Note: the PDK is modified. The flow below ran on ASAP7 with modified .lib files, in which the cells' delays, pin capacitances and power were randomly rescaled. The results are therefore not those of the original ASAP7. The other PDK files (.lef, .gds, wire RC) are unchanged.

==> config.mk <==
export PLATFORM = asap7
export DESIGN_NAME = bit_collect
export DESIGN_NICKNAME = d
export VERILOG_FILES = /design/src/rtl/bit_pkg.sv /design/src/rtl/bit_reverse.sv /design/src/rtl/bit_collect.sv
export SDC_FILE = /design/constraint.sdc
export NUM_CORES = 1
export LEC_CHECK = 0
export BUFFER_PORTS_ARGS = -buffer_cell BUFx2_ASAP7_75t_R
export CAP_MARGIN = 20
export CORE_MARGIN = 2
export CORE_UTILIZATION = 42
export CORNER = TC
export DETAILED_ROUTE_END_ITERATION = 10
export GPL_TIMING_DRIVEN = 0
export HOLD_SLACK_MARGIN = 3.0
export PLACE_DENSITY_LB_ADDON = 0.1
export SKIP_CTS_REPAIR_TIMING = 1
export SLEW_MARGIN = 0
export SYNTH_ARGS = -nofsm -noshare
export SYNTH_HDL_FRONTEND = slang
export SYNTH_HIERARCHICAL = 1
export SYNTH_MINIMUM_KEEP_SIZE = 0
export SYNTH_SLANG_ARGS = --single-unit
export TC_NLDM_LIB_FILES = /design/modified/asap7sc7p5t_AO_RVT_TT_nldm_211120.lib /design/modified/asap7sc7p5t_INVBUF_RVT_TT_nldm_220122.lib /design/modified/asap7sc7p5t_OA_RVT_TT_nldm_211120.lib /design/modified/asap7sc7p5t_SIMPLE_RVT_TT_nldm_211120.lib /design/modified/asap7sc7p5t_SEQ_RVT_TT_nldm_220123.lib
==> constraint.sdc <==
# times in ps, capacitances in fF
create_clock -name clk -period 910 [get_ports clk]
set_input_delay 182 -clock clk [delete_from_list [all_inputs] [get_ports clk]]
set_output_delay 182 -clock clk [all_outputs]
set_load 1 [all_outputs]
==> src/rtl/bit_pkg.sv <==
// bit_pkg: constants shared by both ends of the ASCII bit-stream path.
//   ASCII_ZERO / ASCII_ONE : character codes that carry a bit value.
//   ST_COLLECT / ST_HOLD   : state encoding of the receive FSM.
//   state_e                : enum built on that encoding.
//   is_bit_char()          : true for the two legal bit characters.
package bit_pkg;

   localparam logic [7:0] ASCII_ZERO = 8'h30;
   localparam logic [7:0] ASCII_ONE  = 8'h31;

   localparam logic ST_COLLECT = 1'b0;
   localparam logic ST_HOLD    = 1'b1;

   typedef enum logic {
      S_COLLECT = ST_COLLECT,
      S_HOLD    = ST_HOLD
   } state_e;

   function automatic logic is_bit_char(input logic [7:0] c);
      return (c == ASCII_ZERO) || (c == ASCII_ONE);
   endfunction

endpackage

==> src/rtl/bit_reverse.sv <==
// bit_reverse: purely combinational bit-order reversal.
//   in_bits  [WIDTH-1:0] : input vector
//   out_bits [WIDTH-1:0] : out_bits[i] = in_bits[WIDTH-1-i]
// Shared with the downstream reversal stage.
module bit_reverse #(
   parameter int WIDTH = 8
) (
   input  logic [WIDTH-1:0] in_bits,
   output logic [WIDTH-1:0] out_bits
);

   always_comb begin
      out_bits = '0;
      for (int i = 0; i < WIDTH; i++) begin
         out_bits[i] = in_bits[WIDTH-1-i];
      end
   end

endmodule

==> src/rtl/bit_collect.sv <==
// bit_collect: receive end of the ASCII bit-stream path.
// Collects WIDTH '0'/'1' characters into a word (first bit in MSB) and
// offers the word plus its bit-reversal downstream over valid/ready.
// Illegal characters are consumed, dropped and flagged with err.
//   clk        : clock, rising edge
//   reset      : asynchronous, active-high
//   char_in    : ASCII character from the bit source
//   char_valid : char_in holds a character
//   char_ready : character accepted this cycle
//   word_out   : assembled word
//   word_rev   : bit-reverse of word_out
//   word_valid : word_out/word_rev hold a complete word
//   word_ready : downstream takes the word
//   bit_count  : bits accepted in the word being collected
//   err        : one-cycle pulse per discarded illegal character
//   word_total : completed handshakes since reset, wraps at 256
module bit_collect
   import bit_pkg::*;
#(
   parameter int WIDTH = 8,
   parameter int CNT_W = 4
) (
   input  logic             clk,
   input  logic             reset,
   input  logic [7:0]       char_in,
   input  logic             char_valid,
   output logic             char_ready,
   output logic [WIDTH-1:0] word_out,
   output logic [WIDTH-1:0] word_rev,
   output logic             word_valid,
   input  logic             word_ready,
   output logic [CNT_W-1:0] bit_count,
   output logic             err,
   output logic [7:0]       word_total
);

   localparam logic [CNT_W-1:0] LAST_CNT = CNT_W'(WIDTH - 1);

   state_e           state_q, state_d;
   logic [WIDTH-1:0] shift_q, shift_d;
   logic [WIDTH-1:0] word_q, word_d;
   logic [CNT_W-1:0] cnt_q, cnt_d;
   logic [7:0]       total_q, total_d;
   logic             err_q, err_d;

   always_comb begin
      state_d = state_q;
      shift_d = shift_q;
      word_d  = word_q;
      cnt_d   = cnt_q;
      total_d = total_q;
      err_d   = 1'b0;
      case (state_q)
         S_COLLECT: begin
            if (char_valid) begin
               if (is_bit_char(char_in)) begin
                  // New bit enters at the LSB so the first bit ends up in the MSB.
                  shift_d = {shift_q[WIDTH-2:0], (char_in == ASCII_ONE)};
                  if (cnt_q == LAST_CNT) begin
                     state_d = S_HOLD;
                     cnt_d   = '0;
                     word_d  = shift_d;
                  end else begin
                     cnt_d = cnt_q + 1'b1;
                  end
               end else begin
                  // Illegal character: consumed, no effect on the word being built.
                  err_d = 1'b1;
               end
            end
         end
         S_HOLD: begin
            if (word_ready) begin
               state_d = S_COLLECT;
               total_d = total_q + 8'd1;
            end
         end
         default: state_d = S_COLLECT;
      endcase
   end

   always_ff @(posedge clk or posedge reset) begin
      if (reset) begin
         state_q <= S_COLLECT;
         shift_q <= '0;
         word_q  <= '0;
         cnt_q   <= '0;
         total_q <= '0;
         err_q   <= 1'b0;
      end else begin
         state_q <= state_d;
         shift_q <= shift_d;
         word_q  <= word_d;
         cnt_q   <= cnt_d;
         total_q <= total_d;
         err_q   <= err_d;
      end
   end

   // Gated by reset so the source sees no acceptance while reset is held.
   assign char_ready = (state_q == S_COLLECT) && !reset;
   assign word_valid = (state_q == S_HOLD);
   assign word_out   = word_q;
   assign bit_count  = cnt_q;
   assign err        = err_q;
   assign word_total = total_q;

   bit_reverse #(.WIDTH(WIDTH)) u_rev (
      .in_bits  (word_q),
      .out_bits (word_rev)
   );

endmodule

==> asap7_excerpts/config.mk <==
# From asap7/config.mk (excerpt)
# The design's config.mk overrides what is set with ?=.
export DONT_USE_CELLS          = *x1p*_ASAP7* *xp*_ASAP7*
export DONT_USE_CELLS          += SDF* ICG*
export IO_PLACER_H             ?= M4
export IO_PLACER_V             ?= M5
export PLACE_DENSITY ?= 0.60
export MIN_ROUTING_LAYER       ?= M2
export MIN_CLK_ROUTING_LAYER   ?= M4
export MAX_ROUTING_LAYER       ?= M7
==> asap7_excerpts/tech.lef <==
# From asap7/lef/asap7_tech_1x_201209.lef (excerpt)
LAYER M2
  TYPE ROUTING ;
  DIRECTION HORIZONTAL ;
  WIDTH 0.018 ;
  PITCH 0.045 0.036 ;
END M2
LAYER M3
  TYPE ROUTING ;
  DIRECTION VERTICAL ;
  PITCH 0.036 ;
  WIDTH 0.018 ;
END M3
LAYER M4
  TYPE ROUTING ;
  DIRECTION HORIZONTAL ;
  PITCH 0.048 ;
  WIDTH 0.024 ;
END M4
LAYER M5
  TYPE ROUTING ;
  DIRECTION VERTICAL ;
  PITCH 0.048 ;
  WIDTH 0.024 ;
END M5
LAYER M6
  TYPE ROUTING ;
  DIRECTION HORIZONTAL ;
  PITCH 0.064 ;
  WIDTH 0.032 ;
END M6
LAYER M7
  TYPE ROUTING ;
  DIRECTION VERTICAL ;
  PITCH 0.064 ;
  WIDTH 0.032 ;
  TYPE ROUTING ;
  DIRECTION VERTICAL ;
END M7
# From asap7/lef/asap7sc7p5t_28_R_1x_220121a.lef (excerpt)
SITE asap7sc7p5t
  CLASS CORE ;
  SIZE 0.054 BY 0.270 ;
END asap7sc7p5t
==> asap7_excerpts/setRC.tcl <==
# From asap7/setRC.tcl (excerpt)
# kohm/um and fF/um, for estimates until the routed wires are extracted.
set_layer_rc -layer M2 -resistance 4.62311E-02 -capacitance 1.84542E-01
set_layer_rc -layer M3 -resistance 3.63251E-02 -capacitance 1.53955E-01
set_layer_rc -layer M4 -resistance 2.03083E-02 -capacitance 1.89434E-01
set_layer_rc -layer M5 -resistance 1.93005E-02 -capacitance 1.71593E-01
set_layer_rc -layer M6 -resistance 1.18619E-02 -capacitance 1.76146E-01
set_layer_rc -layer M7 -resistance 1.25311E-02 -capacitance 1.47030E-01
set_wire_rc -signal -resistance 3.23151E-02 -capacitance 1.73323E-01
set_wire_rc -clock -resistance 5.13971E-02 -capacitance 1.44549E-01
==> asap7_excerpts/modified/cells.lib <==
/* modified .lib: these are not the original PDK's values */
/* Excerpt of the modified library that the flow read. Cells: for some kinds of gate, the type with
   the most total area after synthesis of run 1. It also covers part of the worst setup path after
   synthesis of run 1. Delay tables are given for some arcs of that path, cut to the rows and
   columns near its slews and loads. The other tables are samples, cut to their first index points.
   All files have the units and conditions of the first. Other cells, attributes and tables are
   omitted. */
/* /design/modified/asap7sc7p5t_AO_RVT_TT_nldm_211120.lib (modified) */
library (asap7sc7p5t_AO_RVT_TT_nldm_211120) {
  delay_model : table_lookup;
  capacitive_load_unit (1,ff);
  leakage_power_unit : "1pW";
  time_unit : "1ps";
  voltage_unit : "1V";
  input_threshold_pct_fall : 50;
  input_threshold_pct_rise : 50;
  nom_voltage : 0.7;
  output_threshold_pct_fall : 50;
  output_threshold_pct_rise : 50;
  slew_lower_threshold_pct_fall : 10;
  slew_lower_threshold_pct_rise : 10;
  slew_upper_threshold_pct_fall : 90;
  slew_upper_threshold_pct_rise : 90;
  lu_table_template (delay_template_7x7_x1) {
    variable_1 : input_net_transition;
    variable_2 : total_output_net_capacitance;
  }
  power_lut_template (power_template_7x7_x1) {
    variable_1 : input_transition_time;
    variable_2 : total_output_net_capacitance;
  }
  cell (AOI21x1_ASAP7_75t_R) {
    area : 0.11664;
    leakage_power () {
      value : 86.3321;
    }
    pin (Y) {
      direction : output;
      function : "(!A1 * !B) + (!A2 * !B)";
      max_capacitance : 23.04;
      timing () {
        related_pin : "A1";
        timing_sense : negative_unate;
        timing_type : combinational;
        cell_rise (delay_template_7x7_x1) {
          index_1 ("5, 10, 20");
          index_2 ("0.36, 0.72");
          values ( \
            "10.6089, 12.593", \
            "12.2283, 14.1935", \
            "14.6445, 17.0102" \
          );
        }
      }
      internal_power () {
        related_pin : "B";
        when : "(!A1 * !A2)";
        rise_power (power_template_7x7_x1) {
          index_1 ("5, 10, 20");
          index_2 ("0.36, 0.72, 1.44");
          values ( \
            "0.213072, 0.216387, 0.220433", \
            "0.208246, 0.21237, 0.2161", \
            "0.208026, 0.207975, 0.209269" \
          );
        }
      }
    }
    pin (A1) {
      direction : input;
      capacitance : 1.05689;
    }
    pin (A2) {
      direction : input;
      capacitance : 0.915125;
    }
    pin (B) {
      direction : input;
      capacitance : 1.07765;
    }
  }
}
/* /design/modified/asap7sc7p5t_INVBUF_RVT_TT_nldm_220122.lib (modified) */
library (asap7sc7p5t_INVBUF_RVT_TT_nldm_211120) {
  lu_table_template (delay_template_7x7_x1) {
    variable_1 : input_net_transition;
    variable_2 : total_output_net_capacitance;
  }
  cell (BUFx2_ASAP7_75t_R) {
    area : 0.0729;
    leakage_power () {
      value : 105.048;
    }
    pin (Y) {
      direction : output;
      function : "A";
      max_capacitance : 92.16;
      timing () {
        related_pin : "A";
        timing_sense : positive_unate;
        timing_type : combinational;
        cell_rise (delay_template_7x7_x1) {
          index_1 ("5, 10");
          index_2 ("1.44, 2.88, 5.76");
          values ( \
            "20.7383, 24.7986, 32.1152", \
            "22.9152, 26.8902, 34.3409" \
          );
        }
      }
    }
    pin (A) {
      direction : input;
      capacitance : 0.491537;
    }
  }
  cell (INVx1_ASAP7_75t_R) {
    area : 0.04374;
    leakage_power () {
      value : 37.8575;
    }
    pin (Y) {
      direction : output;
      function : "!A";
      max_capacitance : 46.08;
      timing () {
        related_pin : "A";
        timing_sense : negative_unate;
        timing_type : combinational;
        cell_rise (delay_template_7x7_x1) {
          index_1 ("5, 10, 20");
          index_2 ("11.52, 23.04, 46.08");
          values ( \
            "42.7343, 81.7733, 159.823", \
            "44.2397, 83.2256, 161.272", \
            "47.3359, 86.4352, 164.39" \
          );
        }
      }
    }
    pin (A) {
      direction : input;
      capacitance : 0.731515;
    }
  }
}
/* /design/modified/asap7sc7p5t_OA_RVT_TT_nldm_211120.lib (modified) */
library (asap7sc7p5t_OA_RVT_TT_nldm_211120) {
  lu_table_template (delay_template_7x7_x1) {
    variable_1 : input_net_transition;
    variable_2 : total_output_net_capacitance;
  }
  cell (OA21x2_ASAP7_75t_R) {
    area : 0.10206;
    leakage_power () {
      value : 85.3546;
    }
    pin (Y) {
      direction : output;
      function : "(A1 * B) + (A2 * B)";
      max_capacitance : 92.16;
      timing () {
        related_pin : "A1";
        timing_sense : positive_unate;
        timing_type : combinational;
        cell_rise (delay_template_7x7_x1) {
          index_1 ("5, 10, 20");
          index_2 ("1.44, 2.88, 5.76");
          values ( \
            "26.7143, 31.3851, 39.492", \
            "28.6405, 33.3082, 41.405", \
            "32.8331, 37.4298, 45.5409" \
          );
        }
      }
    }
    pin (A1) {
      direction : input;
      capacitance : 0.499216;
    }
    pin (A2) {
      direction : input;
      capacitance : 0.526402;
    }
    pin (B) {
      direction : input;
      capacitance : 0.515389;
    }
  }
}
/* /design/modified/asap7sc7p5t_SIMPLE_RVT_TT_nldm_211120.lib (modified) */
library (asap7sc7p5t_SIMPLE_RVT_TT_nldm_211120) {
  lu_table_template (delay_template_7x7_x1) {
    variable_1 : input_net_transition;
    variable_2 : total_output_net_capacitance;
  }
  power_lut_template (power_template_7x7_x1) {
    variable_1 : input_transition_time;
    variable_2 : total_output_net_capacitance;
  }
  cell (AND2x2_ASAP7_75t_R) {
    area : 0.08748;
    leakage_power () {
      value : 58.4165;
    }
    pin (Y) {
      direction : output;
      function : "(A * B)";
      max_capacitance : 92.16;
      timing () {
        related_pin : "B";
        timing_sense : positive_unate;
        timing_type : combinational;
        cell_rise (delay_template_7x7_x1) {
          index_1 ("160, 320");
          index_2 ("1.44, 2.88");
          values ( \
            "34.0371, 37.0088", \
            "42.2007, 45.5865" \
          );
        }
      }
    }
    pin (A) {
      direction : input;
      capacitance : 0.570325;
    }
    pin (B) {
      direction : input;
      capacitance : 0.62106;
    }
  }
  cell (NAND2x1_ASAP7_75t_R) {
    area : 0.08748;
    leakage_power () {
      value : 66.6019;
    }
    pin (Y) {
      direction : output;
      function : "(!A) + (!B)";
      max_capacitance : 46.08;
      timing () {
        related_pin : "A";
        timing_sense : negative_unate;
        timing_type : combinational;
        cell_rise (delay_template_7x7_x1) {
          index_1 ("5, 10");
          index_2 ("0.72, 1.44");
          values ( \
            "13.6978, 17.6105", \
            "15.9621, 20.0033" \
          );
        }
      }
    }
    pin (A) {
      direction : input;
      capacitance : 0.891165;
    }
    pin (B) {
      direction : input;
      capacitance : 0.891298;
    }
  }
  cell (NOR3x2_ASAP7_75t_R) {
    area : 0.2916;
    leakage_power () {
      value : 127.413;
    }
    pin (Y) {
      direction : output;
      function : "(!A * !B * !C)";
      max_capacitance : 92.16;
      timing () {
        related_pin : "A";
        timing_sense : negative_unate;
        timing_type : combinational;
        cell_rise (delay_template_7x7_x1) {
          index_1 ("5, 10");
          index_2 ("1.44, 2.88, 5.76");
          values ( \
            "10.2392, 13.5282, 19.8769", \
            "11.7012, 14.9728, 21.4808" \
          );
        }
      }
    }
    pin (A) {
      direction : input;
      capacitance : 2.36994;
    }
    pin (B) {
      direction : input;
      capacitance : 2.31768;
    }
    pin (C) {
      direction : input;
      capacitance : 2.13803;
    }
  }
  cell (OR2x2_ASAP7_75t_R) {
    area : 0.08748;
    leakage_power () {
      value : 75.093;
    }
    pin (Y) {
      direction : output;
      function : "(A) + (B)";
      max_capacitance : 92.16;
      timing () {
        related_pin : "A";
        timing_sense : positive_unate;
        timing_type : combinational;
        cell_rise (delay_template_7x7_x1) {
          index_1 ("5, 10");
          index_2 ("1.44, 2.88, 5.76");
          values ( \
            "25.6054, 30.2744, 38.6266", \
            "28.0469, 32.7379, 41.094" \
          );
        }
      }
    }
    pin (A) {
      direction : input;
      capacitance : 0.60806;
    }
    pin (B) {
      direction : input;
      capacitance : 0.624917;
    }
  }
  cell (TIEHIx1_ASAP7_75t_R) {
    area : 0.04374;
    leakage_power () {
      value : 0.517331;
    }
    pin (H) {
      direction : output;
      function : "1";
    }
  }
  cell (XNOR2x2_ASAP7_75t_R) {
    area : 0.16038;
    leakage_power () {
      value : 99.3455;
    }
    pin (Y) {
      direction : output;
      function : "(A * B) + (!A * !B)";
      max_capacitance : 92.16;
      timing () {
        related_pin : "A";
        timing_sense : positive_unate;
        timing_type : combinational;
        when : "B";
        cell_rise (delay_template_7x7_x1) {
          index_1 ("5, 10, 20");
          index_2 ("1.44, 2.88");
          values ( \
            "18.3222, 21.4143", \
            "19.2882, 22.3799", \
            "21.1692, 24.2507" \
          );
        }
      }
      internal_power () {
        related_pin : "B";
        when : "!A";
        rise_power (power_template_7x7_x1) {
          index_1 ("5, 10");
          index_2 ("1.44, 2.88");
          values ( \
            "0.568042, 0.577134", \
            "0.563449, 0.572164" \
          );
        }
      }
    }
    pin (A) {
      direction : input;
      capacitance : 1.14773;
    }
    pin (B) {
      direction : input;
      capacitance : 1.10961;
    }
  }
}
/* /design/modified/asap7sc7p5t_SEQ_RVT_TT_nldm_220123.lib (modified) */
library (asap7sc7p5t_SEQ_RVT_TT_nldm_220123) {
  lu_table_template (delay_template_7x7) {
    variable_1 : input_net_transition;
    variable_2 : total_output_net_capacitance;
  }
  power_lut_template (passive_power_template_7x1) {
    variable_1 : input_transition_time;
  }
  cell (DFFASRHQNx1_ASAP7_75t_R) {
    area : 0.37908;
    leakage_power () {
      value : 167.362;
    }
    pin (QN) {
      direction : output;
      function : "IQN";
      max_capacitance : 46.08;
      timing () {
        related_pin : "CLK";
        timing_sense : non_unate;
        timing_type : rising_edge;
        cell_rise (delay_template_7x7) {
          index_1 ("5, 10");
          index_2 ("0.72, 1.44, 2.88");
          values ( \
            "47.1831, 51.9548, 59.8015", \
            "48.7698, 53.54, 61.392" \
          );
        }
      }
    }
    pin (CLK) {
      direction : input;
      capacitance : 0.476786;
      internal_power () {
        when : "(!D * !RESETN * !SETN * !QN)";
        rise_power (passive_power_template_7x1) {
          index_1 ("5, 10, 20");
          values ( \
            "0.38717, 0.382957, 0.375881" \
          );
        }
      }
    }
    pin (D) {
      direction : input;
      capacitance : 0.578529;
    }
    pin (RESETN) {
      direction : input;
      capacitance : 0.761984;
    }
    pin (SETN) {
      direction : input;
      capacitance : 1.11183;
    }
    ff (IQN,IQNN) {
      clear : "!SETN";
      clocked_on : "CLK";
      next_state : "!D";
      preset : "!RESETN";
    }
  }
}
(results with the modified .lib)
## After elaboration in Yosys (flattened, before gate mapping)

Index checks and enable logic that the tools add are counted.

| storage, ports and cells | value |
|---|---|
| word-level logic and storage cells | 27 |
| bits of input ports | 12 |
| register bits | 29 |
| output and inout port bits | 31 |

| operators by class | value |
|---|---|
| add/sub/neg operators | 2 |
| reductions and logical operators | 6 |
| muxes and demuxes | 9 |
| bitwise operators | 1 |
| eq/ne operators | 3 |

Operators with widths:

| kind | count |
|---|---|
| $eq A8 B6 Y1 const B | 2 |
| $add A8 B1 Y8 const B | 1 |
| $mux W1 | 7 |
| $add A4 B1 Y4 const B | 1 |
| $eq A4 B3 Y1 const B | 1 |
| $mux W4 | 1 |
| $reduce_and A4 Y1 | 1 |
| $reduce_and A3 Y1 | 1 |
| $pmux W1 S2 | 1 |
| $reduce_and A2 Y1 | 1 |
| $logic_and A1 B1 Y1 | 1 |
| $logic_not A1 Y1 | 1 |
| $logic_or A1 B1 Y1 | 1 |
| $not A1 Y1 | 1 |

## Longest topological paths before layout

Gate-level depths: netlist of run 1.

| logic depth | value |
|---|---|
| depth after elaboration | 5 |
| mapped depth | 5 |
| depth with buffers taken out | 4 |

## By module

Netlist of run 1, hierarchy kept.

By module, submodules not included:

| module | instances | cells each | area an instance (um2) | sequential area each (um2) |
|---|---|---|---|---|
| bit_collect | 1 | 123 | 19.581 | 10.993 |
| bit_reverse | 1 | 8 | 0.583 | 0.000 |

## Worst setup path after synthesis of run 1

OpenSTA, ideal clock, no wires.

| timing path | value |
|---|---|
| path type | input to output |
| start point | input reset |
| end point | output char_ready |
| path buffers | 0 |
| arrival time | 295.0 ps |
| slack | 433.0 ps |
| stages | 2 |
| cells stage by stage | INVx1 -> AND2x2 |

| between the ends | value |
|---|---|
| word-level cells in the longest chain between the ends | 2 |

Ends and longest elaborated chain:

| item | line | text |
|---|---|---|
| start: declaration | bit_collect.sv:24 | `input logic reset,` |
| $logic_not A1 Y1 | bit_collect.sv:101 | `assign char_ready = (state_q == S_COLLECT) && !reset;` |
| $logic_and A1 B1 Y1 | bit_collect.sv:101 |  |
| end: declaration | bit_collect.sv:27 | `output logic char_ready,` |

No other way between the ends.

## Worst setup path after layout of run 1

Ends and elaborated chain as after synthesis.

## The excerpt's cells in the synthesized netlist of run 1

Cells by type:

| cell type | count | area of all instances (um2) |
|---|---|---|
| DFFASRHQNx1 | 29 | 10.993 |
| AOI21x1 | 13 | 1.516 |
| XNOR2x2 | 8 | 1.283 |
| INVx1 | 26 | 1.137 |
| OA21x2 | 10 | 1.021 |
| AND2x2 | 10 | 0.875 |
| BUFx2 | 8 | 0.583 |
| OR2x2 | 4 | 0.350 |
| NOR3x2 | 1 | 0.292 |
| NAND2x1 | 3 | 0.262 |
| TIEHIx1 | 1 | 0.044 |
| types not in the excerpt (9) | 18 | 1.808 |
| all cells | 131 | 20.164 |

## Slew, load and delay along the worst setup path after synthesis of run 1

OpenSTA, ideal clock, no wires.

| launch | value |
|---|---|
| path type | input to output |
| input arrival | 182.0 ps |

Arc by arc:

| cell type | timing arc | transitions | slew at the input (ps) | fanout | output load (fF) | cell delay (ps) |
|---|---|---|---|---|---|---|
| INVx1 | A -> Y | fall -> rise | 0.0 | 30 | 22.72 | 79.2 |
| AND2x2 | B -> Y | rise -> rise | 171.8 | 1 | 1.00 | 33.7 |

| at the end point | value |
|---|---|
| arrival time | 294.9 ps |
| required time | 728.0 ps |
| slack | 433.1 ps |

(results with the modified .lib)
==> impl_results.html, run 1 <==
<table>
<tr><th>Metric</th><th>Value</th></tr>
<tr><th colspan="2">Synth</th></tr>
<tr><td>Fraction of synthesized cell area taken by the top area cell type</td><td>0.5452</td></tr>
<tr><td>Flops &amp; latches, synth</td><td>29</td></tr>
<tr><td>Syn Std Cell Area</td><td>20.16 um^2</td></tr>
<tr><td>Area contributors post-synth</td><td>DFFASRHQNx1 55%, AOI21x1 7.5%, XNOR2x2 6.4%, INVx1 5.6%, OA21x2 5.1%</td></tr>
<tr><td>Most used flip-flop cell after synthesis</td><td>DFFASRHQNx1</td></tr>
<tr><td>Proportion of register bits with asynchronous set or reset after synthesis</td><td>1.000</td></tr>
<tr><td>Mean cell area of the mapped netlist</td><td>0.1539 um^2</td></tr>
<tr><td>Warnings, synthesis</td><td>33</td></tr>
<tr><td>Instance count of the mapped netlist</td><td>131</td></tr>
<tr><td>Cell type contributing the most total cell area after synthesis</td><td>DFFASRHQNx1</td></tr>
<tr><td>Proportion of synthesized chip area in sequential cells</td><td>0.5452</td></tr>
<tr><td>Number of unique standard cell types used by synthesis</td><td>20</td></tr>
<tr><th colspan="2">Routing</th></tr>
<tr><td>M4 Wirelength</td><td>28 um</td></tr>
<tr><td>Top layer in use</td><td>M5</td></tr>
<tr><td>DRC viols</td><td>0</td></tr>
<tr><td>Vias per cell</td><td>5.178</td></tr>
<tr><td>Total via count after detailed routing</td><td>1,341</td></tr>
<tr><td>Per-cell routed wire length</td><td>1.521 um</td></tr>
<tr><td>Final WL</td><td>394 um</td></tr>
<tr><td>M3 wire length</td><td>189 um</td></tr>
<tr><td>Initial DRT Pass Iterations</td><td>2</td></tr>
<tr><td>Antenna viol nets, final</td><td>0</td></tr>
<tr><td>Violation count after the first detailed-route iteration</td><td>8</td></tr>
<tr><td>Routed length on M2</td><td>142 um</td></tr>
<tr><th colspan="2">Floorplan</th></tr>
<tr><td>Area of the die</td><td>119.4 um^2</td></tr>
<tr><td>Floorplan core area</td><td>46.29 um^2</td></tr>
<tr><td>Initial Utilization</td><td>0.4356</td></tr>
<tr><td>IO Count</td><td>43</td></tr>
<tr><td>Number of cell rows</td><td>25</td></tr>
<tr><td>Die Width</td><td>10.93 um</td></tr>
<tr><td>Die extent in y</td><td>10.93 um</td></tr>
<tr><th colspan="2">Cells and area</th></tr>
<tr><td>Net total in the final layout</td><td>220</td></tr>
<tr><td>Share of cells above drive strength 1</td><td>0.4498</td></tr>
<tr><td>Synthesis-to-layout area growth</td><td>31.60%</td></tr>
<tr><td>Area of the multi-input gates</td><td>7.261 um^2</td></tr>
<tr><td>Core Util, Final</td><td>0.5732</td></tr>
<tr><td>Register cell area after layout</td><td>10.99 um^2</td></tr>
<tr><td>Non-Filler Cell Area, Final</td><td>26.54 um^2</td></tr>
<tr><td>Ant diodes</td><td>0</td></tr>
<tr><td>Number of fillers in the final layout</td><td>267</td></tr>
<tr><th colspan="2">Clock network</th></tr>
<tr><td>Clk Latency, worst-skew pair</td><td>60 ps</td></tr>
<tr><td>Clock transition at path regs</td><td>35 ps</td></tr>
<tr><td>Maximum buffer depth of the clock tree</td><td>2</td></tr>
<tr><td>CTS buffer count</td><td>5</td></tr>
<tr><td>Clock sinks</td><td>29</td></tr>
<tr><td>TritonCTS clock tree</td><td>done</td></tr>
<tr><td>Clock tree root buffer cell</td><td>BUFx2</td></tr>
<tr><td>CTS HTree Levels</td><td>2</td></tr>
<tr><th colspan="2">STA</th></tr>
<tr><td>Hold Violations, Final</td><td>0</td></tr>
<tr><td>Unrepaired setup endpoints after global routing</td><td>no</td></tr>
<tr><td>Max-slew violations</td><td>0</td></tr>
<tr><td>Post-route clock skew</td><td>4.850 ps</td></tr>
<tr><td>Final setup violating endpoints</td><td>0</td></tr>
<tr><td>F_max</td><td>1841 MHz</td></tr>
<tr><td>Hold Worst Slack</td><td>57.99 ps</td></tr>
<tr><td>Setup TNS</td><td>0 ps</td></tr>
<tr><td>Minimum clock period after layout</td><td>543.1 ps</td></tr>
<tr><td>Slew at the pin closest to its max-slew limit</td><td>225.6 ps</td></tr>
<tr><td>Final worst-path cycle share</td><td>0.5969</td></tr>
<tr><td>Worst max-slew margin expressed relative to the limit</td><td>0.2950</td></tr>
<tr><th colspan="2">Worst setup path</th></tr>
<tr><td>Data arrival time of the worst path</td><td>361 ps</td></tr>
<tr><td>Worst setup path category</td><td>in -&gt; out</td></tr>
<tr><td>R2r setup slk</td><td>608 ps</td></tr>
<tr><td>Maximum fanout along the worst path</td><td>30</td></tr>
<tr><td>Nature of the critical path startpoint</td><td>input pin</td></tr>
<tr><td>Endpoint required time on the critical path</td><td>728 ps</td></tr>
<tr><td>Worst Setup End Kind</td><td>output pin</td></tr>
<tr><th colspan="2">GRT</th></tr>
<tr><td>Overall global routing resource usage</td><td>0.04142</td></tr>
<tr><td>GR Overflow Total</td><td>0</td></tr>
<tr><td>Global-route wire length before repair</td><td>644 um</td></tr>
<tr><td>Vias in the first global route</td><td>1,334</td></tr>
<tr><td>Maximum number of pins on one net before global-route repair</td><td>31</td></tr>
<tr><th colspan="2">Job</th></tr>
<tr><td>Max-cap check violation count</td><td>0</td></tr>
<tr><th colspan="2">Outcome</th></tr>
<tr><td>Result of the run</td><td>complete, no violations</td></tr>
<tr><th colspan="2">Power and ir drop</th></tr>
<tr><td>Total power consumption of the routed design</td><td>0.07986 mW</td></tr>
<tr><td>Standby leakage power</td><td>13.08 nW</td></tr>
<tr><td>Worst VDD drop</td><td>0.0007835 V</td></tr>
<tr><td>Total power per unit cell area</td><td>3010 nW/um^2</td></tr>
<tr><th colspan="2">Placed design</th></tr>
<tr><td>HPWL after detailed placement</td><td>318.1 um</td></tr>
<tr><td>Global placement routability congestion</td><td>0.5091</td></tr>
<tr><td>Post-DP Area</td><td>25.91 um^2</td></tr>
<tr><td>Number of input and output port buffers inserted</td><td>42</td></tr>
<tr><th colspan="2">Worst hold path</th></tr>
<tr><td>Class of the tightest hold or removal check</td><td>reg -&gt; reg</td></tr>
</table>
==> synth_stat cells, types with 2 or more instances <==
master	count
AND2x2	10
AO21x1	3
AOI21x1	13
BUFx2	8
DFFASRHQNx1	29
INVx1	26
NAND2x1	3
NOR2x1	2
OA21x2	10
OAI21x1	2
OR2x2	4
OR3x1	4
OR4x1	3
XNOR2x2	8
==> stage by stage <==
step / setup slack, ps / instances
5_1_grt: 357.3 / 259
2_1_floorplan: 433.1 / 159
3_5_place_dp: 369.2 / 251
4_1_cts: 369.2 / 259
3_3_place_gp: 370.7 / 251
6_report: 366.9 / 259
==> cells by family (layout without fill, tap and decap cells) <==
family	after synthesis	count (layout)	share of synthesized area
flip-flops	29	29	0.5452
other	1	29	0.002169
AND/OR/NAND/NOR	30	30	0.1461
buffers and inverters	35	85	0.09255
XOR/XNOR	8	8	0.06363
AO/OA/AOI/OAI	28	28	0.1504
==> path summary, 6_finish.rpt <==
path / from / to / cells after the start
hold reg to reg: shift_q[1] / shift_q[2] / 1
min in group asynchronous: reset / word_total[7] / 2
setup / recovery: reset / char_ready / 4
setup reg to reg: word_valid / shift_q[0] / 5
hold / removal: shift_q[1] / shift_q[2] / 1
max in group asynchronous: reset / bit_count[3] / 2
==> where the power goes <==
part / switching (mW) / total, mW / leakage (nW) / internal, mW
sequential: 0.000958 / 0.0447 / 3.14 / 0.0438
clock: 0.0129 / 0.0270 / 0.477 / 0.0142
combinational: 0.00397 / 0.00807 / 9.47 / 0.00410
==> flip-flops by register name (all words and copies together), names as in the netlist <==
| register | cells |
|---|---|
| shift_q | 7 |
| word_out | 8 |
| word_total | 8 |
| word_valid | 1 |
| bit_count | 4 |
| err | 1 |
==> critical path, stage by stage <==
cell,delay [ps]
BUFx2,19
INVx1,93
AND2x2,35
BUFx2,23
==> area by class of cell <==
cell class | instances | area share
Tap cell | 50 | 0.05495
Inverter | 26 | 0.04286
Clock inverter | 1 | 0.002747
Tie cell | 29 | 0.04780
Timing Repair Buffer | 42 | 0.1154
Multi-Input combinational cell | 66 | 0.2736
Buffer | 9 | 0.02747
Clock buffer | 7 | 0.02088
Sequential cell | 29 | 0.4143
==> per-layer routing <==
metal	vias to the layer above	track usage
M6	0	0
M4	28	0.01947
M7	-	0
M3	67	0.08130
M5	0	0.02138
M1	525	-
M2	721	0.08059
==> cell usage in the layout, fill, tap and decap left out <==
cell         synthesis  final
BUFx2                8     56
DFFASRHQNx1         29     29
XNOR2x2              8      8
TIEHIx1              1     29
NOR3x2               1      1
AOI21x1             13     13
OR2x2                4      4
NAND2x1              3      3
AO21x1               3      3
INVx1               26     26
OR3x1                4      4
AND2x2              10     10
BUFx6f               1      1
BUFx4f               0      1
OR4x2                1      1
OA21x2              10     10
NOR2x1               2      2
OAI21x1              2      2
OR5x2                1      1
OR4x1                3      3
AND3x1               1      1
INVx3                0      1
(Power assumes the default switching activity.)
==> run 2, diff against run 1 <==
--- a/config.mk
+++ b/config.mk
@@ -5,6 +5,7 @@
 export SDC_FILE = /design/constraint.sdc
 export NUM_CORES = 1
 export LEC_CHECK = 0
+export ABC_AREA = 1
 export BUFFER_PORTS_ARGS = -buffer_cell BUFx2_ASAP7_75t_R
 export CAP_MARGIN = 20
 export CORE_MARGIN = 2
==> constraint.sdc (replaced) <==
# times in ps, capacitances in fF
create_clock -name clk -period 468 [get_ports clk]
set_input_delay 93.6 -clock clk [delete_from_list [all_inputs] [get_ports clk]]
set_output_delay 93.6 -clock clk [all_outputs]
set_load 1 [all_outputs]
(results with the modified .lib)
==> impl_results.html, run 2 <==
<table>
<tr><th>Metric</th><th>Value</th></tr>
<tr><th colspan="2">Power and ir drop</th></tr>
<tr><td>Total power per unit cell area</td><td>5473 nW/um^2 (+82%)</td></tr>
<tr><td>Proportion of power drawn by the clock network</td><td>0.319 (-0.020)</td></tr>
<tr><td>Total power consumption of the routed design</td><td>0.1588 mW (+99%)</td></tr>
<tr><td>Worst VDD drop</td><td>0.001274 V (+63%)</td></tr>
<tr><td>Design internal power</td><td>0.1207 mW (+94%)</td></tr>
<tr><td>Net switching power</td><td>0.03811 mW (+110%)</td></tr>
<tr><td>Combinational share of power</td><td>0.134 (+0.033)</td></tr>
<tr><td>Standby leakage power</td><td>15.95 nW (+22%)</td></tr>
<tr><td>Flop pwr share</td><td>0.547 (-0.013)</td></tr>
<tr><td>Switching power share of the total</td><td>0.2400 (+0.01737)</td></tr>
<tr><th colspan="2">STA</th></tr>
<tr><td>Unrepaired setup endpoints after global routing</td><td>no</td></tr>
<tr><td>Slew at the pin closest to its max-slew limit</td><td>224.0 ps (-1.616 ps)</td></tr>
<tr><td>Setup TNS</td><td>0 ps (unchanged)</td></tr>
<tr><td>Final worst-path cycle share</td><td>0.6019</td></tr>
<tr><td>Post-route clock skew</td><td>5.396 ps (+0.5461 ps)</td></tr>
<tr><td>Hold Violations, Final</td><td>0 (unchanged)</td></tr>
<tr><td>Max-slew violations</td><td>0 (unchanged)</td></tr>
<tr><td>Final setup violating endpoints</td><td>0 (unchanged)</td></tr>
<tr><td>F_max</td><td>3550 MHz</td></tr>
<tr><td>Worst max-slew margin expressed relative to the limit</td><td>0.3000 (+0.005051)</td></tr>
<tr><td>Minimum clock period after layout</td><td>281.7 ps</td></tr>
<tr><th colspan="2">Synth</th></tr>
<tr><td>Flops &amp; latches, synth</td><td>29 (unchanged)</td></tr>
<tr><td>Most common cell in the synthesized netlist</td><td>INVx1</td></tr>
<tr><td>Warnings, synthesis</td><td>33 (unchanged)</td></tr>
<tr><td>Simple-gate portion of the synthesized area</td><td>0.2040 (+0.05793)</td></tr>
<tr><td>Fraction of synthesized cell area taken by the top area cell type</td><td>0.4852 (-0.05999)</td></tr>
<tr><td>Post-synthesis share of cell area spent on xor and xnor gates</td><td>0.06435 (+0.0007203)</td></tr>
<tr><td>Proportion of synthesized chip area in sequential cells</td><td>0.4852 (-0.05999)</td></tr>
<tr><td>Number of unique standard cell types used by synthesis</td><td>18 (-10%)</td></tr>
<tr><td>Dominant combinational cell family by area after synthesis</td><td>simple AND/OR/NAND/NOR gates</td></tr>
<tr><td>Syn Std Cell Area</td><td>22.66 um^2 (+12%)</td></tr>
<tr><td>Most frequent cells after synthesis</td><td>40 x INVx1, 29 x DFFASRHQNx1, 23 x NOR2x1, 16 x AOI21x1, 13 x AND3x1</td></tr>
<tr><td>Arithmetic-cell share of the synthesized area counting full adders, half adders and majority gates</td><td>0 (unchanged)</td></tr>
<tr><td>Proportion of register bits with asynchronous set or reset after synthesis</td><td>1.000 (unchanged)</td></tr>
<tr><td>Area contributors post-synth</td><td>DFFASRHQNx1 49%, NOR2x1 8.9%, AOI21x1 8.2%, INVx1 7.7%, XOR2x2 5.7%</td></tr>
<tr><td>Cell type contributing the most total cell area after synthesis</td><td>DFFASRHQNx1</td></tr>
<tr><td>Instance count of the mapped netlist</td><td>164 (+25%)</td></tr>
<tr><td>Mean cell area of the mapped netlist</td><td>0.1382 um^2 (-10%)</td></tr>
<tr><td>Compound-cell area share of the yosys netlist</td><td>0.09138 (-0.05902)</td></tr>
<tr><td>Most used flip-flop cell after synthesis</td><td>DFFASRHQNx1</td></tr>
<tr><th colspan="2">Placed design</th></tr>
<tr><td># placed instances</td><td>286 (+14%)</td></tr>
<tr><td>Number of input and output port buffers inserted</td><td>42 (unchanged)</td></tr>
<tr><td>Global placement routability congestion</td><td>0.5390 (+5.9%)</td></tr>
<tr><td>Post-DP Area</td><td>28.46 um^2 (+9.8%)</td></tr>
<tr><td>HPWL after detailed placement</td><td>315.3 um (-0.88%)</td></tr>
<tr><th colspan="2">Worst setup path</th></tr>
<tr><td>Max stage delay on crit path</td><td>67 ps (-26 ps)</td></tr>
<tr><td>Slowest cell on crit path</td><td>DFFASRHQNx1</td></tr>
<tr><td>Data arrival time of the worst path</td><td>188 ps (-173 ps)</td></tr>
<tr><td>Critical path, cell by cell</td><td>INVx1, NOR2x1, BUFx2</td></tr>
<tr><td>Endpoint required time on the critical path</td><td>374 ps (-354 ps)</td></tr>
<tr><td>Nature of the critical path startpoint</td><td>flop</td></tr>
<tr><td>Worst setup path category</td><td>reg -&gt; out</td></tr>
<tr><td>Maximum fanout along the worst path</td><td>4 (-87%)</td></tr>
<tr><td>Worst Setup End Kind</td><td>output pin</td></tr>
<tr><th colspan="2">GRT</th></tr>
<tr><td>Global-route wire length before repair</td><td>662 um (+2.8%)</td></tr>
<tr><td>GR Overflow Total</td><td>0 (unchanged)</td></tr>
<tr><td>Vias in the first global route</td><td>1,340 (+0.45%)</td></tr>
<tr><td>Overall global routing resource usage</td><td>0.04111 (-0.0003084)</td></tr>
<tr><td>Maximum number of pins on one net before global-route repair</td><td>30 (-3.2%)</td></tr>
<tr><th colspan="2">Cells and area</th></tr>
<tr><td>Most common library cell in the layout ignoring fill and taps</td><td>BUFx2</td></tr>
<tr><td>Synthesis-to-layout area growth</td><td>28.06%</td></tr>
<tr><td>Commonest cells after routing, fill and taps aside</td><td>56 x BUFx2, 40 x INVx1, 29 x DFFASRHQNx1, 29 x TIEHIx1, 23 x NOR2x1</td></tr>
<tr><td>Net total in the final layout</td><td>253 (+15%)</td></tr>
<tr><td>Ant diodes</td><td>0 (unchanged)</td></tr>
<tr><td>Non-Filler Cell Area, Final</td><td>29.01 um^2 (+9.3%)</td></tr>
<tr><td>Share of cells above drive strength 1</td><td>0.3610 (-0.08876)</td></tr>
<tr><td>Number of cells in the finished layout apart from fillers</td><td>293 (+13%)</td></tr>
<tr><th colspan="2">Routing</th></tr>
<tr><td>DRC viols</td><td>0 (unchanged)</td></tr>
<tr><td>Total via count after detailed routing</td><td>1,439 (+7.3%)</td></tr>
<tr><td>Vias per cell</td><td>4.911 (-5.1%)</td></tr>
<tr><td>Per-cell routed wire length</td><td>1.348 um (-11%)</td></tr>
<tr><td>Initial DRT Pass Iterations</td><td>2 (unchanged)</td></tr>
<tr><td>Final WL</td><td>395 um (+0.25%)</td></tr>
<tr><td>Violation count after the first detailed-route iteration</td><td>29 (+21)</td></tr>
<tr><td>Antenna viol nets, final</td><td>0 (unchanged)</td></tr>
<tr><th colspan="2">Floorplan</th></tr>
<tr><td>IO Count</td><td>43 (unchanged)</td></tr>
<tr><td>Die Width</td><td>11.34 um (+3.8%)</td></tr>
<tr><td>Die extent in y</td><td>11.34 um (+3.8%)</td></tr>
<tr><td>Initial Utilization</td><td>0.4427 (+0.007135)</td></tr>
<tr><td>Number of cell rows</td><td>26 (+4.0%)</td></tr>
<tr><td>Floorplan core area</td><td>51.18 um^2 (+11%)</td></tr>
<tr><td>Area of the die</td><td>128.7 um^2 (+7.8%)</td></tr>
<tr><th colspan="2">Clock network</th></tr>
<tr><td>Clock tree root buffer cell</td><td>BUFx2</td></tr>
<tr><td>Maximum buffer depth of the clock tree</td><td>2 (unchanged)</td></tr>
<tr><td>Clock transition at path regs</td><td>34 ps (about the same)</td></tr>
<tr><td>CTS HTree Levels</td><td>2 (unchanged)</td></tr>
<tr><td>Clk Latency, worst-skew pair</td><td>60 ps (about the same)</td></tr>
<tr><td>TritonCTS clock tree</td><td>done</td></tr>
<tr><td>Clock sinks</td><td>29 (unchanged)</td></tr>
<tr><td>CTS buffer count</td><td>5 (unchanged)</td></tr>
<tr><th colspan="2">Job</th></tr>
<tr><td>Max-cap check violation count</td><td>0 (unchanged)</td></tr>
<tr><th colspan="2">Outcome</th></tr>
<tr><td>Result of the run</td><td>complete, no violations</td></tr>
<tr><th colspan="2">Worst hold path</th></tr>
<tr><td>Class of the tightest hold or removal check</td><td>reg -&gt; reg</td></tr>
</table>
[run 2: cell types whose count changed after synthesis, sizes merged, moves of 8 or more]
cell	change
NOR2	+22
XOR2	+9
AND3	+12
INV	+17
OA21	-9
XNOR2	-8
[run 2: power by group through the flow]
stage / registers (mW) / clock network (mW) / logic [mW]
2_1_floorplan: 0.0893 / 0 / 0.0149
3_3_place_gp: 0.0895 / 0 / 0.0213
3_5_place_dp: 0.0896 / 0 / 0.0214
4_1_cts: 0.0868 / 0.0516 / 0.0215
5_1_grt: 0.0870 / 0.0543 / 0.0228
6_report: 0.0868 / 0.0507 / 0.0213
[run 2: cell families (layout without fill, tap and decap cells)]
| logic type | count (synthesis) | in the layout |
|---|---|---|
| buffers and inverters | 56 | 105 |
| AO/OA/AOI/OAI | 18 | 18 |
| XOR/XNOR | 9 | 9 |
| AND/OR/NAND/NOR | 51 | 51 |
| other | 1 | 29 |
| flip-flops | 29 | 29 |
[run 2: layout make-up]
cell class                 instances  area [um^2]
buffer                            13        1.545
timing repair buffer              42        3.062
multi-input combinational         78        8.150
clock buffer                       7       0.5540
sequential                        29        10.99
tie                               29        1.268
tap                               52        1.516
fill                             311        22.16
inverter                          43        1.925
[run 2: worst paths after layout]
path | slack, ps | endpoint | cells after the start | start
max in group asynchronous | 333 | word_out[4] | 2 | reset
min in group asynchronous | 94 | word_valid | 2 | reset
max reg2reg | 233 | word_out[2] | 6 | bit_count[0]
max | 186 | char_ready | 3 | word_valid
min reg2reg | 52 | shift_q[5] | 1 | shift_q[4]
min | 52 | shift_q[5] | 1 | shift_q[4]
[run 2: through the flow]
step	worst slack, ps	hold slack [ps]	utilization
2_1_floorplan	218.2	56.36	-
3_5_place_dp	190.4	57.72	0.5561
5_1_grt	172.7	53.12	0.5670
6_report	186.3	52.45	0.5670
3_3_place_gp	189.6	57.49	0.5561
4_1_cts	183.0	53.76	0.5670
[run 2: routing by layer]
metal,routed length [um],global-route usage,up-vias,share of wire
M1,-,-,592,-
M2,159,0.08598,756,0.40
M3,168,0.07198,72,0.43
M4,54,0.03348,19,0.14
M5,13,0.01180,0,0.033
M6,0,0,0,0
M7,0,0,-,0
[run 2: worst max-delay path: cells and delay by family, from the launching register on]
family / cells / cell delay [ps]
buffers and inverters: 2 / 48
DFF: 1 / 67
and+or+nand+nor: 1 / 14
==> run 3, diff against run 2 <==
--- a/config.mk
+++ b/config.mk
@@ -5,7 +5,7 @@
 export SDC_FILE = /design/constraint.sdc
 export NUM_CORES = 1
 export LEC_CHECK = 0
-export ABC_AREA = 1
+export ABC_AREA = 0
 export BUFFER_PORTS_ARGS = -buffer_cell BUFx2_ASAP7_75t_R
 export CAP_MARGIN = 20
 export CORE_MARGIN = 2
==> constraint.sdc (replaced) <==
# times in ps, capacitances in fF
create_clock -name clk -period 280 [get_ports clk]
set_input_delay 56 -clock clk [delete_from_list [all_inputs] [get_ports clk]]
set_output_delay 56 -clock clk [all_outputs]
set_load 1 [all_outputs]
(results with the modified .lib)
==> impl_results.html, run 3 (synthesized netlist as in run 1, its figures left out) <==
<table>
<tr><th>Metric</th><th>Value</th></tr>
<tr><th colspan="2">Outcome</th></tr>
<tr><td>Result of the run</td><td>finished with violations</td></tr>
<tr><td>Violated checks</td><td>negative setup slack</td></tr>
<tr><th colspan="2">GRT</th></tr>
<tr><td>Busiest grt layer</td><td>M2</td></tr>
<tr><td>Maximum number of pins on one net before global-route repair</td><td>31 (+3.3%)</td></tr>
<tr><td>M4 Track Usage GR</td><td>0.02112 (-0.01236)</td></tr>
<tr><td>GRT M3 Usage</td><td>0.07324 (+0.001260)</td></tr>
<tr><td>Vias in the first global route</td><td>1,308 (-2.4%)</td></tr>
<tr><td>Overall global routing resource usage</td><td>0.04044 (-0.0006756)</td></tr>
<tr><td>GR Overflow Total</td><td>0 (unchanged)</td></tr>
<tr><td>Global-route wire length before repair</td><td>636 um (-3.9%)</td></tr>
<tr><td>M2 track demand over resource</td><td>0.08671 (+0.0007319)</td></tr>
<tr><th colspan="2">Power and ir drop</th></tr>
<tr><td>Total power per unit cell area</td><td>9669 nW/um^2 (+77%)</td></tr>
<tr><td>Worst VDD drop</td><td>0.002414 V (+90%)</td></tr>
<tr><td>Standby leakage power</td><td>15.09 nW (-5.4%)</td></tr>
<tr><th colspan="2">Cells and area</th></tr>
<tr><td>Share of cells above drive strength 1</td><td>0.4909 (+0.1299)</td></tr>
<tr><td>Commonest cells after routing, fill and taps aside</td><td>53 x BUFx2, 29 x DFFASRHQNx1, 29 x TIEHIx1</td></tr>
<tr><td>Number of fillers in the final layout</td><td>263 (-15%)</td></tr>
<tr><td>Most common library cell in the layout ignoring fill and taps</td><td>BUFx2</td></tr>
<tr><td>Synthesis-to-layout area growth</td><td>37.46%</td></tr>
<tr><td>Ant diodes</td><td>0 (unchanged)</td></tr>
<tr><td>Net total in the final layout</td><td>231 (-8.7%)</td></tr>
<tr><th colspan="2">Clock network</th></tr>
<tr><td>CTS HTree Levels</td><td>2 (unchanged)</td></tr>
<tr><td>CTS buffer count</td><td>5 (unchanged)</td></tr>
<tr><td>Clock sinks</td><td>29 (unchanged)</td></tr>
<tr><td>Maximum buffer depth of the clock tree</td><td>2 (unchanged)</td></tr>
<tr><td>TritonCTS clock tree</td><td>done</td></tr>
<tr><td>Clock tree root buffer cell</td><td>BUFx2</td></tr>
<tr><td>Clock transition at path regs</td><td>34 ps (about the same)</td></tr>
<tr><td>Clk Latency, worst-skew pair</td><td>60 ps (about the same)</td></tr>
<tr><th colspan="2">STA</th></tr>
<tr><td>Final worst-path cycle share</td><td>1.018</td></tr>
<tr><td>Final setup violating endpoints</td><td>2 (+2)</td></tr>
<tr><td>Max-slew violations</td><td>0 (unchanged)</td></tr>
<tr><td>Unrepaired setup endpoints after global routing</td><td>yes</td></tr>
<tr><td>Worst max-slew margin expressed relative to the limit</td><td>0.6256 (+0.3256)</td></tr>
<tr><td>Minimum setup slack in the final design</td><td>-5.071 ps (-191.4 ps)</td></tr>
<tr><td>Hold Violations, Final</td><td>0 (unchanged)</td></tr>
<tr><td>Hold Worst Slack</td><td>10.54 ps (-41.91 ps)</td></tr>
<tr><td>Slew at the pin closest to its max-slew limit</td><td>119.8 ps (-104.2 ps)</td></tr>
<tr><td>Post-route clock skew</td><td>4.861 ps (-0.5347 ps)</td></tr>
<tr><td>Minimum clock period after layout</td><td>285.1 ps</td></tr>
<tr><td>F_max</td><td>3508 MHz</td></tr>
<tr><td>Setup TNS</td><td>-5.824 ps (-5.824 ps)</td></tr>
<tr><th colspan="2">Floorplan</th></tr>
<tr><td>Die extent in y</td><td>10.93 um (-3.7%)</td></tr>
<tr><td>IO Count</td><td>43 (unchanged)</td></tr>
<tr><td>Initial Utilization</td><td>0.4356 (-0.007135)</td></tr>
<tr><td>Die Width</td><td>10.93 um (-3.7%)</td></tr>
<tr><td>Area of the die</td><td>119.4 um^2 (-7.2%)</td></tr>
<tr><td>Number of cell rows</td><td>25 (-3.8%)</td></tr>
<tr><td>Floorplan core area</td><td>46.29 um^2 (-9.5%)</td></tr>
<tr><th colspan="2">Worst setup path</th></tr>
<tr><td>Endpoint required time on the critical path</td><td>323 ps (-51 ps)</td></tr>
<tr><td>Nature of the critical path startpoint</td><td>flop</td></tr>
<tr><td>Maximum fanout along the worst path</td><td>5 (+1)</td></tr>
<tr><td>Worst Setup End Kind</td><td>flop</td></tr>
<tr><td>Worst setup path category</td><td>reg -&gt; reg</td></tr>
<tr><td>Data arrival time of the worst path</td><td>329 ps (+140 ps)</td></tr>
<tr><th colspan="2">Routing</th></tr>
<tr><td>Per-cell routed wire length</td><td>1.496 um (+11%)</td></tr>
<tr><td>Vias per cell</td><td>5.196 (+5.8%)</td></tr>
<tr><td>Antenna viol nets, final</td><td>0 (unchanged)</td></tr>
<tr><td>DRC viols</td><td>0 (unchanged)</td></tr>
<tr><td>Final WL</td><td>404 um (+2.3%)</td></tr>
<tr><td>Total via count after detailed routing</td><td>1,403 (-2.5%)</td></tr>
<tr><td>Violation count after the first detailed-route iteration</td><td>10 (-66%)</td></tr>
<tr><td>Initial DRT Pass Iterations</td><td>2 (unchanged)</td></tr>
<tr><th colspan="2">Placed design</th></tr>
<tr><td>Global placement routability congestion</td><td>0.5070 (-5.9%)</td></tr>
<tr><td>Number of input and output port buffers inserted</td><td>42 (unchanged)</td></tr>
<tr><td>HPWL after detailed placement</td><td>310.1 um (-1.6%)</td></tr>
<tr><th colspan="2">Job</th></tr>
<tr><td>Max-cap check violation count</td><td>0 (unchanged)</td></tr>
<tr><th colspan="2">Worst hold path</th></tr>
<tr><td>Class of the tightest hold or removal check</td><td>in -&gt; reg</td></tr>
</table>
-- run 3: cell types whose count changed in the layout (fill, tap and decap cells not counted), sizes merged, moves of 7 or more --
cell   before  now
NOR2       24    2
BUF        62   69
XNOR2       0    8
AND3       13    1
XOR2        9    0
INV        43   27
OA21        1   10
-- run 3: layout make-up --
type / count / area [um^2] / area share
well taps: 50 / 1.458 / 0.05260
flip-flops and latches: 29 / 10.99 / 0.3966
plain buffers: 9 / 0.7290 / 0.02630
clock buffers: 7 / 0.5978 / 0.02157
inverters: 26 / 1.166 / 0.04208
tie cells: 29 / 1.268 / 0.04577
multi-input cells: 66 / 7.275 / 0.2625
clock inverters: 1 / 0.05832 / 0.002104
repair buffers: 53 / 4.170 / 0.1504
-- run 3: per-layer routing --
layer  part of all wire  vias up  wire length [um]
M7                    0        -                 0
M6                    0        0                 0
M5                0.057        0                23
M3                 0.47       67               191
M2                 0.39      762               159
M1                    -      548                 -
M4                0.074       26                30
-- run 3: critical path: stages, from the launching register on --
cell and delay (ps):
DFFASRHQNx1 69, NAND2x1 28, OR5x2 89, BUFx6f 36, NAND2x1 14, OA21x2 31
-- run 3: stage by stage --
| step | setup slack, ps | total power [mW] | util | cells | cell area [um^2] |
|---|---|---|---|---|---|
| 6_report | -5.071 | 0.2680 | 0.5987 | 270 | 27.72 |
| 5_1_grt | -11.94 | 0.2748 | 0.5987 | 270 | 27.72 |
| 4_1_cts | -20.44 | 0.2654 | 0.5739 | 259 | 26.56 |
| 3_5_place_dp | -45.78 | 0.1767 | 0.5597 | 251 | 25.91 |
| 3_3_place_gp | -42.91 | 0.1763 | 0.5597 | 251 | 25.91 |
| 2_1_floorplan | -16.27 | 0.1661 | - | 159 | 21.39 |
-- run 3: worst paths after layout --
| check | start | to | slack (ps) | depth (start not counted) |
|---|---|---|---|---|
| max | word_valid | shift_q[0] | -5 | 5 |
| min | char_valid | err | 11 | 2 |
| max reg2reg | word_valid | shift_q[0] | -5 | 5 |
| min reg2reg | shift_q[6] | word_out[7] | 51 | 1 |
| max in group asynchronous | reset | shift_q[6] | 225 | 2 |
| min in group asynchronous | reset | word_total[6] | 19 | 2 |
-- run 3: power by group --
| group | total, mW | leakage (nW) | internal [mW] | switching (mW) |
|---|---|---|---|---|
| sequential | 0.145 | 3.14 | 0.142 | 0.00296 |
| combinational | 0.0306 | 11.4 | 0.0169 | 0.0137 |
| clock | 0.0922 | 0.511 | 0.0502 | 0.0420 |
